--- src/rtl/uart_pkg.sv ---
// Shared types and helpers for the oversampling UART receiver.
package uart_pkg;

  typedef enum logic [1:0] {
    PAR_NONE = 2'd0,
    PAR_ODD  = 2'd1,
    PAR_EVEN = 2'd2
  } parity_e;

  typedef enum logic [2:0] {
    RX_IDLE   = 3'd0,
    RX_START  = 3'd1,
    RX_DATA   = 3'd2,
    RX_PARITY = 3'd3,
    RX_STOP   = 3'd4
  } rx_state_e;

  localparam int OVERSAMPLE = 32'sd16;

  // Rounded clocks-per-oversample-tick, never below one.
  function automatic int baud_div(input int clk_hz, input int baud);
    int div;
    div = (clk_hz + (OVERSAMPLE * baud) / 32'sd2) / (OVERSAMPLE * baud);
    if (div < 32'sd1) begin
      div = 32'sd1;
    end else begin
      div = div;
    end
    return div;
  endfunction

  // Expected parity bit for data (unused upper bits must be zero).
  function automatic logic parity_of(input logic [7:0] data, input parity_e mode);
    logic p;
    case (mode)
      PAR_ODD:  p = ~(^data);
      PAR_EVEN: p = ^data;
      default:  p = 1'b0;
    endcase
    return p;
  endfunction

endpackage

--- src/rtl/sync_fifo.sv ---
// Single-clock FIFO with registered head data, occupancy and overflow detect.
module sync_fifo #(
  parameter int WIDTH = 8,
  parameter int DEPTH = 16
) (
  input  logic                     clk,
  input  logic                     reset_n,
  input  logic                     push,
  input  logic [WIDTH-1:0]         push_data,
  input  logic                     pop,
  output logic [WIDTH-1:0]         head_data,
  output logic                     not_empty,
  output logic [$clog2(DEPTH):0]   level,
  output logic                     overflow_evt
);

  localparam int PTR_W = $clog2(DEPTH);
  localparam int LVL_W = PTR_W + 1;
  localparam logic [LVL_W-1:0] FULL_LVL = LVL_W'(DEPTH);
  localparam logic [LVL_W-1:0] ZERO_LVL = {LVL_W{1'b0}};

  logic [WIDTH-1:0] mem_r [DEPTH];
  logic [PTR_W-1:0] wr_ptr_r;
  logic [PTR_W-1:0] rd_ptr_r;
  logic [LVL_W-1:0] count_r;
  logic [WIDTH-1:0] head_r;
  logic             not_empty_r;

  logic             pop_ok_s;
  logic             push_ok_s;
  logic [LVL_W-1:0] after_pop_s;
  logic [LVL_W-1:0] count_next_s;
  logic [PTR_W-1:0] rd_ptr_next_s;
  logic [WIDTH-1:0] head_next_s;

  // A push into a full FIFO only succeeds when a pop frees a slot that cycle.
  always_comb begin
    pop_ok_s      = pop && (count_r != ZERO_LVL);
    push_ok_s     = push && ((count_r != FULL_LVL) || pop_ok_s);
    overflow_evt  = push && (count_r == FULL_LVL) && !pop_ok_s;
    after_pop_s   = count_r - LVL_W'(pop_ok_s);
    count_next_s  = after_pop_s + LVL_W'(push_ok_s);
    rd_ptr_next_s = pop_ok_s ? (rd_ptr_r + {{(PTR_W-1){1'b0}}, 1'b1}) : rd_ptr_r;
    if (count_next_s == ZERO_LVL) begin
      head_next_s = head_r;
    end else if (after_pop_s == ZERO_LVL) begin
      head_next_s = push_data;
    end else begin
      head_next_s = mem_r[rd_ptr_next_s];
    end
  end

  // Storage, pointers and the registered head/occupancy view.
  always_ff @(posedge clk or negedge reset_n) begin
    if (!reset_n) begin
      for (int i = 0; i < DEPTH; i++) begin
        mem_r[i] <= {WIDTH{1'b0}};
      end
      wr_ptr_r    <= {PTR_W{1'b0}};
      rd_ptr_r    <= {PTR_W{1'b0}};
      count_r     <= ZERO_LVL;
      head_r      <= {WIDTH{1'b0}};
      not_empty_r <= 1'b0;
    end else begin
      if (push_ok_s) begin
        mem_r[wr_ptr_r] <= push_data;
        wr_ptr_r        <= wr_ptr_r + {{(PTR_W-1){1'b0}}, 1'b1};
      end
      rd_ptr_r    <= rd_ptr_next_s;
      count_r     <= count_next_s;
      head_r      <= head_next_s;
      not_empty_r <= (count_next_s != ZERO_LVL);
    end
  end

  assign head_data = head_r;
  assign not_empty = not_empty_r;
  assign level     = count_r;

endmodule

--- src/rtl/uart_rx_fifo.sv ---
// 16x oversampling UART receiver (configurable frame format) feeding a
// receive FIFO, with sticky framing/parity/overflow flags.
module uart_rx_fifo #(
  parameter int CLK_FREQ_HZ = 50_000_000,
  parameter int BAUD        = 115200,
  parameter int DATA_BITS   = 8,
  parameter int PARITY      = 0,
  parameter int STOP_BITS   = 1,
  parameter int FIFO_DEPTH  = 16
) (
  input  logic                          clk,
  input  logic                          reset_n,
  input  logic                          rx,
  output logic [DATA_BITS-1:0]          rd_data,
  output logic                          rd_valid,
  input  logic                          rd_ready,
  output logic [$clog2(FIFO_DEPTH):0]   level,
  output logic                          frame_err,
  output logic                          parity_err,
  output logic                          overflow,
  input  logic                          err_clr
);
  import uart_pkg::*;

  localparam int DIV   = baud_div(CLK_FREQ_HZ, BAUD);
  localparam int CNT_W = (DIV > 1) ? $clog2(DIV) : 1;
  localparam logic [CNT_W-1:0] DIV_LAST  = CNT_W'(DIV - 1);
  localparam logic [3:0]       LAST_DATA = 4'(DATA_BITS - 1);
  localparam logic [3:0]       LAST_STOP = 4'(STOP_BITS - 1);
  localparam parity_e          PAR_MODE  = parity_e'(2'(PARITY));
  localparam logic [3:0]       PH_S0  = 4'd7;
  localparam logic [3:0]       PH_S1  = 4'd8;
  localparam logic [3:0]       PH_MID = 4'd9;
  localparam logic [3:0]       PH_END = 4'd15;

  rx_state_e            state_r;
  rx_state_e            state_next_s;
  logic [1:0]           sync_r;
  logic                 rx_prev_r;
  logic [CNT_W-1:0]     tick_cnt_r;
  logic [3:0]           phase_r;
  logic [1:0]           smp_r;
  logic [3:0]           bit_cnt_r;
  logic [DATA_BITS-1:0] shift_r;
  logic                 stop_bad_r;
  logic                 push_r;
  logic [DATA_BITS-1:0] push_data_r;
  logic                 frame_err_r;
  logic                 parity_err_r;
  logic                 overflow_r;

  logic rx_s, rx_fall_s, start_edge_s, tick_s, mid_s, bit_end_s, bit_s;
  logic shift_en_s, par_chk_s, stop_smp_s, last_stop_s;
  logic parity_set_s, frame_set_s, push_s, ovf_evt_s;

  // Two-flop synchronizer plus a history flop for falling-edge detection.
  always_ff @(posedge clk or negedge reset_n) begin
    if (!reset_n) begin
      sync_r    <= 2'b11;
      rx_prev_r <= 1'b1;
    end else begin
      sync_r    <= {sync_r[0], rx};
      rx_prev_r <= sync_r[1];
    end
  end

  assign rx_s         = sync_r[1];
  assign rx_fall_s    = rx_prev_r & ~rx_s;
  assign start_edge_s = (state_r == RX_IDLE) && rx_fall_s;
  assign tick_s       = (tick_cnt_r == DIV_LAST);

  // Oversample tick divider, realigned to the detected start edge.
  always_ff @(posedge clk or negedge reset_n) begin
    if (!reset_n) begin
      tick_cnt_r <= {CNT_W{1'b0}};
    end else if (start_edge_s || tick_s) begin
      tick_cnt_r <= {CNT_W{1'b0}};
    end else begin
      tick_cnt_r <= tick_cnt_r + {{(CNT_W-1){1'b0}}, 1'b1};
    end
  end

  // Tick position within the bit and the first two of the three mid-bit samples.
  always_ff @(posedge clk or negedge reset_n) begin
    if (!reset_n) begin
      phase_r <= 4'd0;
      smp_r   <= 2'b00;
    end else if (start_edge_s) begin
      phase_r <= 4'd0;
      smp_r   <= 2'b00;
    end else if (tick_s) begin
      phase_r <= phase_r + 4'd1;
      if (phase_r == PH_S0) begin
        smp_r[0] <= rx_s;
      end else if (phase_r == PH_S1) begin
        smp_r[1] <= rx_s;
      end
    end
  end

  assign mid_s     = tick_s && (phase_r == PH_MID);
  assign bit_end_s = tick_s && (phase_r == PH_END);
  // Third sample is the live synchronized line at the mid tick.
  assign bit_s     = (smp_r[0] & smp_r[1]) | (smp_r[0] & rx_s) | (smp_r[1] & rx_s);

  // FSM state register.
  always_ff @(posedge clk or negedge reset_n) begin
    if (!reset_n) begin
      state_r <= RX_IDLE;
    end else begin
      state_r <= state_next_s;
    end
  end

  // FSM next state; the final stop bit hands back to IDLE at its mid sample.
  always_comb begin
    state_next_s = state_r;
    case (state_r)
      RX_IDLE: begin
        if (rx_fall_s) state_next_s = RX_START;
        else           state_next_s = RX_IDLE;
      end
      RX_START: begin
        if (mid_s && bit_s)  state_next_s = RX_IDLE;
        else if (bit_end_s)  state_next_s = RX_DATA;
        else                 state_next_s = RX_START;
      end
      RX_DATA: begin
        if (bit_end_s && (bit_cnt_r == LAST_DATA))
          state_next_s = (PAR_MODE != PAR_NONE) ? RX_PARITY : RX_STOP;
        else
          state_next_s = RX_DATA;
      end
      RX_PARITY: begin
        if (bit_end_s) state_next_s = RX_STOP;
        else           state_next_s = RX_PARITY;
      end
      RX_STOP: begin
        if (mid_s && (bit_cnt_r == LAST_STOP)) state_next_s = RX_IDLE;
        else                                   state_next_s = RX_STOP;
      end
      default: state_next_s = RX_IDLE;
    endcase
  end

  // FSM outputs: per-state sample strobes.
  always_comb begin
    shift_en_s  = 1'b0;
    par_chk_s   = 1'b0;
    stop_smp_s  = 1'b0;
    last_stop_s = 1'b0;
    case (state_r)
      RX_DATA:   shift_en_s = mid_s;
      RX_PARITY: par_chk_s  = mid_s;
      RX_STOP: begin
        stop_smp_s  = mid_s;
        last_stop_s = mid_s && (bit_cnt_r == LAST_STOP);
      end
      default: shift_en_s = 1'b0;
    endcase
  end

  assign parity_set_s = par_chk_s && (bit_s != parity_of(8'(shift_r), PAR_MODE));
  assign frame_set_s  = stop_smp_s && !bit_s;
  assign push_s       = last_stop_s && bit_s && !stop_bad_r;

  // Bit counter, LSB-first shifter and per-frame bad-stop memory.
  always_ff @(posedge clk or negedge reset_n) begin
    if (!reset_n) begin
      bit_cnt_r  <= 4'd0;
      shift_r    <= {DATA_BITS{1'b0}};
      stop_bad_r <= 1'b0;
    end else begin
      if (state_r != state_next_s) begin
        bit_cnt_r <= 4'd0;
      end else if (bit_end_s) begin
        bit_cnt_r <= bit_cnt_r + 4'd1;
      end
      if (shift_en_s) begin
        shift_r <= {bit_s, shift_r[DATA_BITS-1:1]};
      end
      if (state_r == RX_START) begin
        stop_bad_r <= 1'b0;
      end else if (frame_set_s) begin
        stop_bad_r <= 1'b1;
      end
    end
  end

  // Push strobe lands one cycle after the final stop sample.
  always_ff @(posedge clk or negedge reset_n) begin
    if (!reset_n) begin
      push_r      <= 1'b0;
      push_data_r <= {DATA_BITS{1'b0}};
    end else begin
      push_r <= push_s;
      if (push_s) begin
        push_data_r <= shift_r;
      end
    end
  end

  // Sticky error flags; a clear outranks a same-cycle set.
  always_ff @(posedge clk or negedge reset_n) begin
    if (!reset_n) begin
      frame_err_r  <= 1'b0;
      parity_err_r <= 1'b0;
      overflow_r   <= 1'b0;
    end else if (err_clr) begin
      frame_err_r  <= 1'b0;
      parity_err_r <= 1'b0;
      overflow_r   <= 1'b0;
    end else begin
      if (frame_set_s)  frame_err_r  <= 1'b1;
      if (parity_set_s) parity_err_r <= 1'b1;
      if (ovf_evt_s)    overflow_r   <= 1'b1;
    end
  end

  sync_fifo #(
    .WIDTH (DATA_BITS),
    .DEPTH (FIFO_DEPTH)
  ) u_fifo (
    .clk          (clk),
    .reset_n      (reset_n),
    .push         (push_r),
    .push_data    (push_data_r),
    .pop          (rd_ready),
    .head_data    (rd_data),
    .not_empty    (rd_valid),
    .level        (level),
    .overflow_evt (ovf_evt_s)
  );

  assign frame_err  = frame_err_r;
  assign parity_err = parity_err_r;
  assign overflow   = overflow_r;

endmodule

--- config.mk ---
export PLATFORM = asap7
export DESIGN_NAME = uart_rx_fifo
export DESIGN_NICKNAME = d
export VERILOG_FILES = /design/src/rtl/uart_pkg.sv /design/src/rtl/sync_fifo.sv /design/src/rtl/uart_rx_fifo.sv
export SDC_FILE = /design/constraint.sdc
export NUM_CORES = 1
export LEC_CHECK = 0
export ABC_AREA = 1
export BUFFER_PORTS_ARGS = -buffer_cell BUFx2_ASAP7_75t_R
export CORE_MARGIN = 1.2
export CORE_UTILIZATION = 35
export CORNER = WC
export CTS_CLUSTER_SIZE = 16
export DETAILED_ROUTE_END_ITERATION = 12
export GPL_ROUTABILITY_DRIVEN = 0
export PLACE_DENSITY_LB_ADDON = 0.05
export SYNTH_ARGS = -nofsm -noshare
export SYNTH_HDL_FRONTEND = slang
export SYNTH_HIERARCHICAL = 1
export SYNTH_MINIMUM_KEEP_SIZE = 0
export SYNTH_SLANG_ARGS = --single-unit
--- constraint.sdc ---
# times in ps, capacitances in fF
create_clock -name clk -period 1060 [get_ports clk]
set_input_delay 212 -clock clk [delete_from_list [all_inputs] [get_ports clk]]
set_output_delay 212 -clock clk [all_outputs]
set_load 0.5 [all_outputs]
# == Word level (Yosys, flattened, before mapping) ==
# Index checks and enable logic that the tools add are counted.
# word_totals
mem_count,0
rom_bits,0
output_inout_bits,17
latch_bits,0
mem_bits_rw,0
ff_bits,192
# op_classes
muxes,36
div_mod_pow,0
n_bitwise,9
reduce_logical,36
shifts,0
eq_ne,14
n_lt_le_gt_ge,3
addsub,7
n_mul,0
# ops
cell,n
128-bit bitwise mux,1
8-bit binary-select mux with 4-bit select,1
8-bit demux with 4-bit select,1
8-bit 2-to-1 mux,4
4-bit 2-to-1 mux,5
4-bit by 1-bit adder with 4-bit output (second input constant),4
2-bit nonzero test,8
1-bit logical AND,15
1-bit 2-to-1 mux,15
3-bit case mux with 5 select lines,1
4-bit equality test (second input constant),3
5-bit equality test (second input constant),2
5-bit >= comparator (second input constant),2
5-bit zero test,2
4-bit inverter with 5-bit output,2
5-bit nonzero test,2
3-bit 2-to-1 mux,3
4-bit by 3-bit equality test with 1-bit output (second input constant),2
2-bit 2-to-1 mux,4
3-bit by 2-bit equality test with 1-bit output (second input constant),2
5-bit by 1-bit adder with 5-bit output,1
5-bit by 1-bit adder with 5-bit output (second input constant),1
5-bit by 1-bit < comparator with 1-bit output (second input constant),1
5-bit 2-to-1 mux,1
15 further kinds,22

# == Depth between registers and ports, before layout ==
# Gate-level depths: netlist (run 1).
# depth
ltp_word,8
ltp_mapped,14
depth_no_buf,11

# == Cells and area by module ==
# Netlist (run 1), hierarchy kept.
# by_module_without_submodules
module,area_per_inst_um2,n_inst,cells_each
sync_fifo,136.965,1,1023
uart_rx_fifo,31.216,1,209

# == Worst setup path after synthesis (run 1) ==
# Ideal clock, no wire load.
# synth_timing
kind,input-to-reg
from,input port rd_ready
to,register u_fifo.head_r[5] (netlist: u_fifo/head_data[5])
path_stages,10
setup_slack_ps,414.4
path_buffers,1
setup_time_ps,37.5
arrival_time_ps,608.0
t_required_ps,1022.5
cell_sequence,INVx1 AOI21x1 NAND3x1 XOR2x2 INVx2 BUFx4f OAI21x1 AOI21x1 NOR3x1 OAI21x1
# synth_between
elab_chain_len,7
elab_cells_between_ends,13
# synth_lines
element,line_no,rtl
from (decl),uart_rx_fifo.sv:16,"input logic rd_ready,"
1-bit logical AND (*),sync_fifo.sv:38,pop_ok_s = pop && (count_r != ZERO_LVL);
branches (longest 6 deep; another with 5-bit by 1-bit subtractor with 5-bit output),-,
to (signal assigned),sync_fifo.sv:62,head_r <= {WIDTH{1'b0}};
to (signal assigned),sync_fifo.sv:71,head_r <= head_next_s;
to (decl),sync_fifo.sv:26,logic [WIDTH-1:0] head_r;
# Mark *: on every way between the ends. The select of a mux whose other input is x is not followed.
# A chain may end at the register's enable or synchronous reset.

# == Worst setup path in the final report (run 1) ==
# layout_timing
from,register u_fifo.count_r[2] (netlist: u_fifo/level[2])
to,register u_fifo.head_r[5] (netlist: u_fifo/head_data[5])
# layout_between
elab_chain_len,8
elab_cells_between_ends,15
# layout_lines
element,line_no,rtl
from (decl),sync_fifo.sv:25,logic [LVL_W-1:0] count_r;
from (signal assigned),sync_fifo.sv:70,count_r <= count_next_s;
branches (longest 8 deep; another with 5-bit by 1-bit subtractor with 5-bit output),-,
# Several ways; the timed one is not identified. The select of a mux whose other input is x is not followed.

==> flow_summary_export.csv, run 1 <==
group,metric,value,unit
synth,synth_comb_area_leader,"simple AND/OR/NAND/NOR gates",
synth,synth_common_cells,"INVx1 (208), DFFASRHQNx1 (192), NOR2x1 (149)",
sta,fmaxAchievable,1340,MHz
synth,synth_adder_area_share,0.0780,%
routing,wl_m2,1620,um
setup_path,cp-start-kind,"flip-flop",
setup_path,regToRegStartpoint,"u_fifo/level[2]",
floorplan,rows,80,
synth,post-synth-top-area-cell,"DFFASRHQNx1",
placed_design,port_buffers,21,
synth,netlist_instances,1232,
sta,tns,0,ps
synth,yosys.area_share.simple,26.3,%
grt,grt_overflow,0,
power,ir_drop,1.96,mV
clocking,cts_buffers,17,
synth,yosysWarnings,33,
setup_path,arrival,831,ps
floorplan,io_pins,22,
outcome,status,"finished clean",
clocking,cts_htree_levels,4,
synth,syn_area,168,um2
routing,drt_iter0_drc,156,
setup_path,required,1144,ps
synth,synth_top_area_share,43.3,%
sta,setup_viol,0,
routing,wl_m3,1900,um
routing,num_vias,10600,
synth,synth-compound-area-share,19.5,%
power,intPower,0.366,mW
sta,slew_viol_final,0,
cells_and_area,area_delta_synth_final,10.7,%
routing,postRouteAntennaNets,0,
routing,wire_per_inst,2.37,um
cells_and_area,layout-drive-gt1-share,8.89,%
cells_and_area,layout.nets,1409,
clocking,cts.sinks,192,
synth,yosys-top-cells-area,"DFFASRHQNx1 (43%), NOR2x1 (7.8%), AO21x1 (7.6%)",
run,drv_cap,0,
sta,slew_headroom,15.4,%
floorplan,initial_core_util,35.6,%
synth,synthXorXnorAreaFrac,1.43,%
setup_path,slowest_stage,"DFFASRHQNx1",
synth,async_flop_share,100,%
clocking,clock_path_buffers,2,
power,powerDensity,3520,mW/mm2
sta,rsz0062_at_grt,"false",
setup_path,critPathKind,"reg2reg",
floorplan,die-area,591,um2
setup_path,startpoint,"u_fifo/level[2]",
setup_path,cp_cell_sequence,"NAND2x2 > NOR2x2 > AOI21x1 > NAND2x1 > BUFx6f > INVx1 > OAI21x1 > AOI21x1 > OAI21x1 > AOI21x1 > NOR3x1 > OAI21x1",
clocking,cts-resized-gates,0,
power,power_leakage,1840,nW
sta,tightest_slew,271,ps
synth,synth.distinct_cells,34,
routing,drt-pass1-iter-count,3,
power,swShare,43.9,%
routing,wl_m4,133,um
sta,fin_crit_sh,70.5,%
floorplan,die_h,24.3,um
synth,yosysSeqAreaShare,43.3,%
power,clockPowerShare,26.2,%
setup_path,slowest_delay,131,ps
clocking,cts_hold_buf,0,
sta,layout_min_cycle_time,747,ps
hold_path,hp-class,"reg2reg",
routing,via_per_inst,6.73,
grt,grt_pass1_vias,9588,
floorplan,die_x,24.3,um
clocking,clk_latency,121,ps
setup_path,end_kind,"flip-flop",
placed_design,place_hpwl,2530,um
routing,drc_errors,0,
power,switchingPower,0.288,mW
power,p_comb_share,47.7,%
cells_and_area,post_layout_nonfiller_instances,1577,
clocking,cts_setup_buffers,0,
hold_path,min_from,"sync_r[0]",
cells_and_area,diodes,0,
grt,grt_max_degree,69,
synth,ys_ff_latch,192,
sta,skew,9.26,ps
setup_path,cp_max_fo,51,
grt,grt_pass1_wl,5700,um
floorplan,core-area,472,um2
synth,avgSynthCellArea,0.137,um2
power,seqPwrFrac,26.1,%
synth,synth_most_common_cell,"INVx1",
sta,finalHoldViolCount,0,
routing,routed.top_layer,"M5",
placed_design,place_inst,1545,
clocking,cts_tree,"done",
grt,track_usage,7.95,%
routing,wl,3740,um
clocking,cts_root_buffer,"BUFx8",
clocking,clk_pin_slew,21,ps
synth,synth_ff_type,"DFFASRHQNx1",
[registers in the layout (all words and copies together) (netlist names)]
| register | cells |
|---|---|
| bit_cnt_r | 4 |
| frame_err | 1 |
| overflow | 1 |
| parity_err | 1 |
| phase_r | 4 |
| push_data_r | 8 |
| push_r | 1 |
| rx_prev_r | 1 |
| shift_r | 8 |
| smp_r | 2 |
| state_r | 3 |
| stop_bad_r | 1 |
| sync_r | 2 |
| tick_cnt_r | 5 |
| u_fifo/head_data | 8 |
| u_fifo/level | 5 |
| u_fifo/mem_r | 128 |
| u_fifo/not_empty | 1 |
| u_fifo/rd_ptr_r | 4 |
| u_fifo/wr_ptr_r | 4 |
[cell usage in the layout (no fill, tap or decap), types with 2 or more instances in the layout]
master and n:
DFFASRHQNx1 192, BUFx6f 3, CKINVDCx5p33 4, AO21x1 147, BUFx2 34, XNOR2x2 3
NOR2x1 149, OAI21x1 74, NAND3x1 77, NAND2x2 3, INVx4 3, INVx1 208
AND4x1 2, INVx5 3, NAND3x2 2, INVx3 3, TIEHIx1 192, NOR2x2 7
OR3x1 22, INVx2 3, AND2x2 9, OA21x2 5, NOR3x1 16, BUFx8 4
AOI21x1 89, XOR2x2 12, AND3x1 24, BUFx16f 16, NAND2x1 97, AND2x4 2
BUFx3 4
[critical path, delay by kind of cell, from the launching register on]
family,cells,cell delay (ps)
flops,1,131
simple gates,4,149
buf+inv,2,198
compound gates,6,196
[power by group through the flow]
stage,clock network (mW),logic (mW),registers (mW)
floorplan,0,0.262,0.172
global placement,0,0.316,0.174
detailed placement,0,0.316,0.174
CTS,0.176,0.316,0.171
global route,0.182,0.332,0.172
finish,0.172,0.313,0.171
[path summary, 6_finish.rpt]
| check | slack, ps | cells after the start | end |
|---|---|---|---|
| max in group asynchronous | 720 | 2 | sync_r[1] |
| min in group asynchronous | 110 | 1 | u_fifo/mem_r[120] |
| hold / removal | 69 | 1 | sync_r[1] |
| setup / recovery | 313 | 12 | u_fifo/head_data[5] |
| hold reg to reg | 69 | 1 | sync_r[1] |
| setup reg to reg | 313 | 12 | u_fifo/head_data[5] |
[cell type report]
class                      count  area [um2]
fill                        2372         286
multi-input combinational    746        79.5
sequential                   192        72.8
inverter                     212        9.35
tie                          192        8.40
clock buffer                  20        5.86
tap                          160        4.67
timing repair buffer          43        3.56
clock inverter                12        2.00
[metrics by stage]
step | util [%] | area [um2] | hold WS (ps) | setup WS (ps) | power (mW)
2_1_floorplan | - | 176 | 67.2 | 414 | 0.434
3_3_place_gp | 37.7 | 178 | 68.0 | 240 | 0.490
3_5_place_dp | 37.7 | 178 | 69.2 | 233 | 0.490
4_1_cts | 39.4 | 186 | 69.4 | 323 | 0.664
5_1_grt | 39.4 | 186 | 71.1 | 288 | 0.686
6_report | 39.4 | 186 | 68.6 | 313 | 0.656
[per-layer routing]
layer / up-vias / GRT usage [%]
M7: - / 0
M6: 0 / 0
M5: 0 / 2.16
M4: 48 / 1.68
M3: 275 / 16.4
M2: 6251 / 18.6
M1: 4032 / -
[cells by family (layout without fill, tap and decap cells)]
| family | after synthesis | in the layout |
|---|---|---|
| adders and majority gates | 1 | 1 |
| xor gates and xnor gates | 15 | 15 |
| buffers and inverters | 292 | 287 |
| other | 2 | 192 |
| and+or+nand+nor | 413 | 413 |
| AOI/OAI and AO/OA | 317 | 317 |
| DFF | 192 | 192 |
(Power assumes the default switching activity.)
==> run 2: changes to the inputs <==
clock period = 780 ps   (was 1060 ps; I/O delays follow)
==> flow_summary_export.csv, run 2 (synthesized netlist as in run 1, its figures left out) <==
group,metric,value,unit
grt,grt_pass1_vias,9557,
placed_design,port_buffers,21,
setup_path,required,863,ps
routing,wl_m4,155,um
setup_path,cp_max_fo,21,
setup_path,cp-start-kind,"flip-flop",
cells_and_area,area_delta_synth_final,10.4,%
sta,slew_headroom,21.1,%
setup_path,crit_path_end,"u_fifo/head_data[6]",
routing,wl_m2,1680,um
cells_and_area,max_flop_register,"u_fifo/mem_r",
grt,grt_overflow,0,
setup_path,end_kind,"flip-flop",
sta,skew,11.6,ps
sta,finalHoldViolCount,0,
setup_path,critPathKind,"reg2reg",
floorplan,io_pins,22,
clocking,cts.sinks,192,
floorplan,die_x,24.3,um
routing,postRouteAntennaNets,0,
routing,wire_per_inst,2.42,um
clocking,cts_setup_buffers,0,
hold_path,min_path_cells,1,
routing,via_per_inst,6.80,
cells_and_area,layout.nets,1414,
clocking,cts_htree_levels,4,
grt,grt_pass1_wl,5720,um
power,ir_drop,2.45,mV
routing,wl,3820,um
routing,drt-pass1-iter-count,4,
sta,tns,0,ps
clocking,cts_hold_buf,0,
power,power_leakage,1850,nW
routing,drc_errors,0,
floorplan,initial_core_util,35.6,%
setup_path,arrival,754,ps
cells_and_area,final_cell_mix,"INVx1 (208), DFFASRHQNx1 (192), TIEHIx1 (192)",
setup_path,reg2reg_depth,12,
clocking,clk_pin_slew,20,ps
sta,slew_viol_final,0,
cells_and_area,layout-drive-gt1-share,9.15,%
sta,layout_min_cycle_time,671,ps
routing,wl_m3,1920,um
power,powerDensity,4790,mW/mm2
clocking,clock_path_buffers,2,
routing,drt_iter0_drc,192,
run,drv_cap,0,
sta,tightest_slew,252,ps
hold_path,hp-class,"in2reg",
sta,fmaxAchievable,1490,MHz
cells_and_area,largest_reg_flops,128,
sta,setup_viol,0,
floorplan,core-area,472,um2
clocking,cts_buffers,17,
setup_path,regToRegStartpoint,"u_fifo/level[2]",
sta,fin_crit_sh,86.0,%
setup_path,startpoint,"u_fifo/level[2]",
sta,rsz0062_at_grt,"false",
cells_and_area,diodes,0,
cells_and_area,post_layout_nonfiller_instances,1581,
floorplan,die-area,591,um2
grt,grt_max_degree,87,
placed_design,place_hpwl,2600,um
setup_path,r2r_setup_slack,109,ps
clocking,cts_tree,"done",
clocking,cts_root_buffer,"BUFx8",
floorplan,die_h,24.3,um
outcome,status,"finished clean",
setup_path,worstReg2RegEnd,"u_fifo/head_data[6]",
cells_and_area,layout_commonest_cell,"INVx1",
routing,num_vias,10700,
clocking,cts-resized-gates,0,
placed_design,place_inst,1550,
routing,routed.top_layer,"M5",
grt,track_usage,8.02,%
clocking,clk_latency,121,ps
floorplan,rows,80,
==> run 2: changes by cell type in the layout (fill, tap and decap cells not counted) <==
cell          before  now
BUFx10             1    3
INVx5              3    2
BUFx3              4    6
BUFx8              4    2
BUFx2             34   39
BUFx6f             3    5
CKINVDCx5p33       4    0
==> run 2: area by class of cell <==
| class | instances | area [um2] |
|---|---|---|
| Inverter | 212 | 9.35 |
| Timing Repair Buffer | 48 | 4.10 |
| Tie cell | 192 | 8.40 |
| Sequential cell | 192 | 72.8 |
| Fill cell | 2416 | 287 |
| Multi-Input combinational cell | 746 | 79.5 |
| Clock inverter | 7 | 0.612 |
| Tap cell | 160 | 4.67 |
| Clock buffer | 24 | 6.21 |
==> run 2: how the worst min path moves through the flow <==
stage | endpoint | slack (ps) | start
floorplan | sync_r[1] | 67 | sync_r[0]
global placement | sync_r[1] | 67 | sync_r[0]
detailed placement | sync_r[1] | 68 | sync_r[0]
CTS | sync_r[0] | 29 | rx
global route | sync_r[0] | 25 | rx
finish | sync_r[0] | 38 | rx
==> run 2: routing by layer <==
layer	global-route usage (%)	vias to the layer above
M1	-	4041
M6	0	0
M7	0	-
M2	19.4	6366
M3	16.2	293
M4	1.96	43
M5	1.62	0
==> run 2: power breakdown <==
part	leakage, nW	switching, mW	internal (mW)
sequential	534	0.0170	0.215
combinational	1180	0.279	0.147
clock	143	0.0944	0.135
==> run 2: worst max-delay path, cell delays in order, from the launching register on <==
cell         delay (ps)
DFFASRHQNx1         132
NAND2x2              47
NOR2x2               32
AOI21x1              52
NAND2x1              44
BUFx6f               55
INVx1                86
OAI21x1              33
AOI21x1              25
OAI21x1              20
AOI21x1              30
NOR3x1               33
OAI21x1              23
==> run 2: metrics by stage <==
stage	hold WS [ps]	util [%]	setup WS (ps)	power [mW]	area [um2]
after floorplan	67.2	-	188	0.589	176
after CTS	28.8	39.3	114	0.899	186
after global routing	25.4	39.3	86.4	0.929	186
after global placement	67.3	37.9	95.0	0.669	179
after detailed placement	68.5	37.9	93.5	0.668	179
final	37.8	39.3	109	0.889	186
==> run 3: changes to the inputs <==
ABC_CLOCK_PERIOD_IN_PS = 780   (was not set)
CORE_UTILIZATION = 55   (was 35)
==> flow_summary_export.csv, run 3 (synthesized netlist as in run 1, its figures left out) <==
group,metric,value,unit
setup_path,cp-start-kind,"flip-flop",
sta,setup_ws,108,ps
power,powerDensity,4530,mW/mm2
run,drv_cap,0,
setup_path,worstReg2RegEnd,"u_fifo/head_data[0]",
setup_path,reg2reg_depth,12,
clocking,clk_pin_slew,31,ps
setup_path,end_kind,"flip-flop",
placed_design,dp_slack,87.2,ps
routing,wire_per_inst,2.12,um
floorplan,initial_core_util,55.8,%
clocking,cts_htree_levels,4,
routing,wl_m4,240,um
hold_path,hold_path_end,"sync_r[0]",
setup_path,regToRegStartpoint,"u_fifo/level[2]",
cells_and_area,final_core_util,61.1,%
routing,drc_errors,0,
cells_and_area,layout.nets,1412,
cells_and_area,final_cell_mix,"INVx1 (208), DFFASRHQNx1 (192), TIEHIx1 (192)",
power,power_leakage,1800,nW
cells_and_area,area_delta_synth_final,9.53,%
floorplan,die_x,19.9,um
clocking,cts.sinks,192,
hold_path,hp-class,"in2reg",
power,power,0.834,mW
routing,wl_m2,1220,um
sta,rsz0062_at_grt,"false",
setup_path,cp_max_fo,27,
power,ir_drop,1.78,mV
placed_design,place_hpwl,2270,um
cells_and_area,diodes,0,
power,clockPowerShare,21.8,%
setup_path,required,874,ps
setup_path,r2r_setup_slack,108,ps
grt,grt_use_m3,22.9,%
clocking,cts_setup_buffers,0,
floorplan,rows,64,
routing,via_per_inst,7.00,
sta,finalHoldViolCount,0,
routing,wl_m3,1760,um
clocking,cts_root_buffer,"BUFx4",
placed_design,port_buffers,21,
clocking,clock_path_buffers,2,
clocking,cts_buffers,17,
sta,slew_viol_final,0,
clocking,cts-resized-gates,0,
grt,m4_usage,1.80,%
grt,grt_overflow,0,
sta,fin_crit_sh,86.1,%
cells_and_area,largest_reg_flops,128,
power,p_comb_share,50.4,%
grt,track_usage,10.5,%
grt,grt_pass1_vias,9650,
power,intPower,0.451,mW
floorplan,core-area,301,um2
setup_path,critPathKind,"reg2reg",
sta,setup_viol,0,
cells_and_area,layout-drive-gt1-share,9.08,%
sta,layout_min_cycle_time,672,ps
grt,grt-busiest-layer,"M2",
power,seqPwrFrac,27.8,%
floorplan,io_pins,22,
grt,grt_pass1_wl,5190,um
sta,slew_headroom,19.1,%
cells_and_area,max_flop_register,"u_fifo/mem_r",
grt,gr-usage-m2,24.4,%
outcome,status,"finished clean",
sta,tns,0,ps
power,switchingPower,0.381,mW
setup_path,arrival,766,ps
clocking,cts_hold_buf,0,
hold_path,min_from,"rx",
clocking,clk_latency,130,ps
routing,postRouteAntennaNets,0,
routing,drt-pass1-iter-count,3,
floorplan,die-area,395,um2
sta,tightest_slew,259,ps
power,swShare,45.7,%
cells_and_area,layout_commonest_cell,"INVx1",
routing,drt_iter0_drc,178,
hold_path,min_path_cells,1,
floorplan,die_h,19.9,um
routing,num_vias,10800,
sta,fmaxAchievable,1490,MHz
routing,wl,3280,um
clocking,cts_tree,"done",
sta,skew,10.2,ps
grt,grt_max_degree,72,
sta,holdWs,22.7,ps
## run 3: worst max-delay path, stage by stage (launching register included)
cell and delay, ps:
DFFASRHQNx1 134, NAND2x2 47, NOR2x2 32, AOI21x1 51
NAND2x1 49, NAND2x1 33, BUFx3 92, NAND2x1 33
AOI21x1 26, OAI21x1 26, AOI21x1 35, NOR3x1 36
OAI21x1 24
## run 3: power by group through the flow
stage          Clock [mW]  Combinational (mW)  Sequential [mW]
3_5_place_dp            0               0.419            0.236
2_1_floorplan           0               0.356            0.233
5_1_grt             0.190               0.440            0.233
6_report            0.182               0.420            0.232
4_1_cts             0.183               0.420            0.232
3_3_place_gp            0               0.418            0.236
## run 3: metrics by stage
stage | cell area, um2 | instances
3_3_place_gp | 178 | 1516
5_1_grt | 184 | 1548
2_1_floorplan | 176 | 1422
3_5_place_dp | 178 | 1516
4_1_cts | 184 | 1548
6_report | 184 | 1548
## run 3: area by class of cell
cell class,count,area (um2)
Clock inverter,13,2.90
Timing Repair Buffer,46,3.76
Clock buffer,19,3.75
Tie cell,192,8.40
Sequential cell,192,72.8
Fill cell,1690,117
Multi-Input combinational cell,746,79.5
Inverter,212,9.35
Tap cell,128,3.73
## run 3: how the worst max path moves through the flow
stage / from / to / slack, ps / cells past startpoint
3_5_place_dp: rd_ready / u_fifo/head_data[0] / 87 / 11
5_1_grt: u_fifo/level[2] / u_fifo/head_data[0] / 82 / 12
2_1_floorplan: u_fifo/level[3] / u_fifo/head_data[5] / 188 / 11
4_1_cts: u_fifo/level[2] / u_fifo/head_data[0] / 110 / 12
3_3_place_gp: rd_ready / u_fifo/head_data[0] / 94 / 11
6_report: u_fifo/level[2] / u_fifo/head_data[0] / 108 / 12
## run 3: metal layers
layer / part of all wire (%) / vias up
M1: - / 4038
M2: 37 / 6225
M3: 54 / 530
M4: 7.3 / 48
M5: 1.7 / 0
M6: 0 / 0
M7: 0 / -
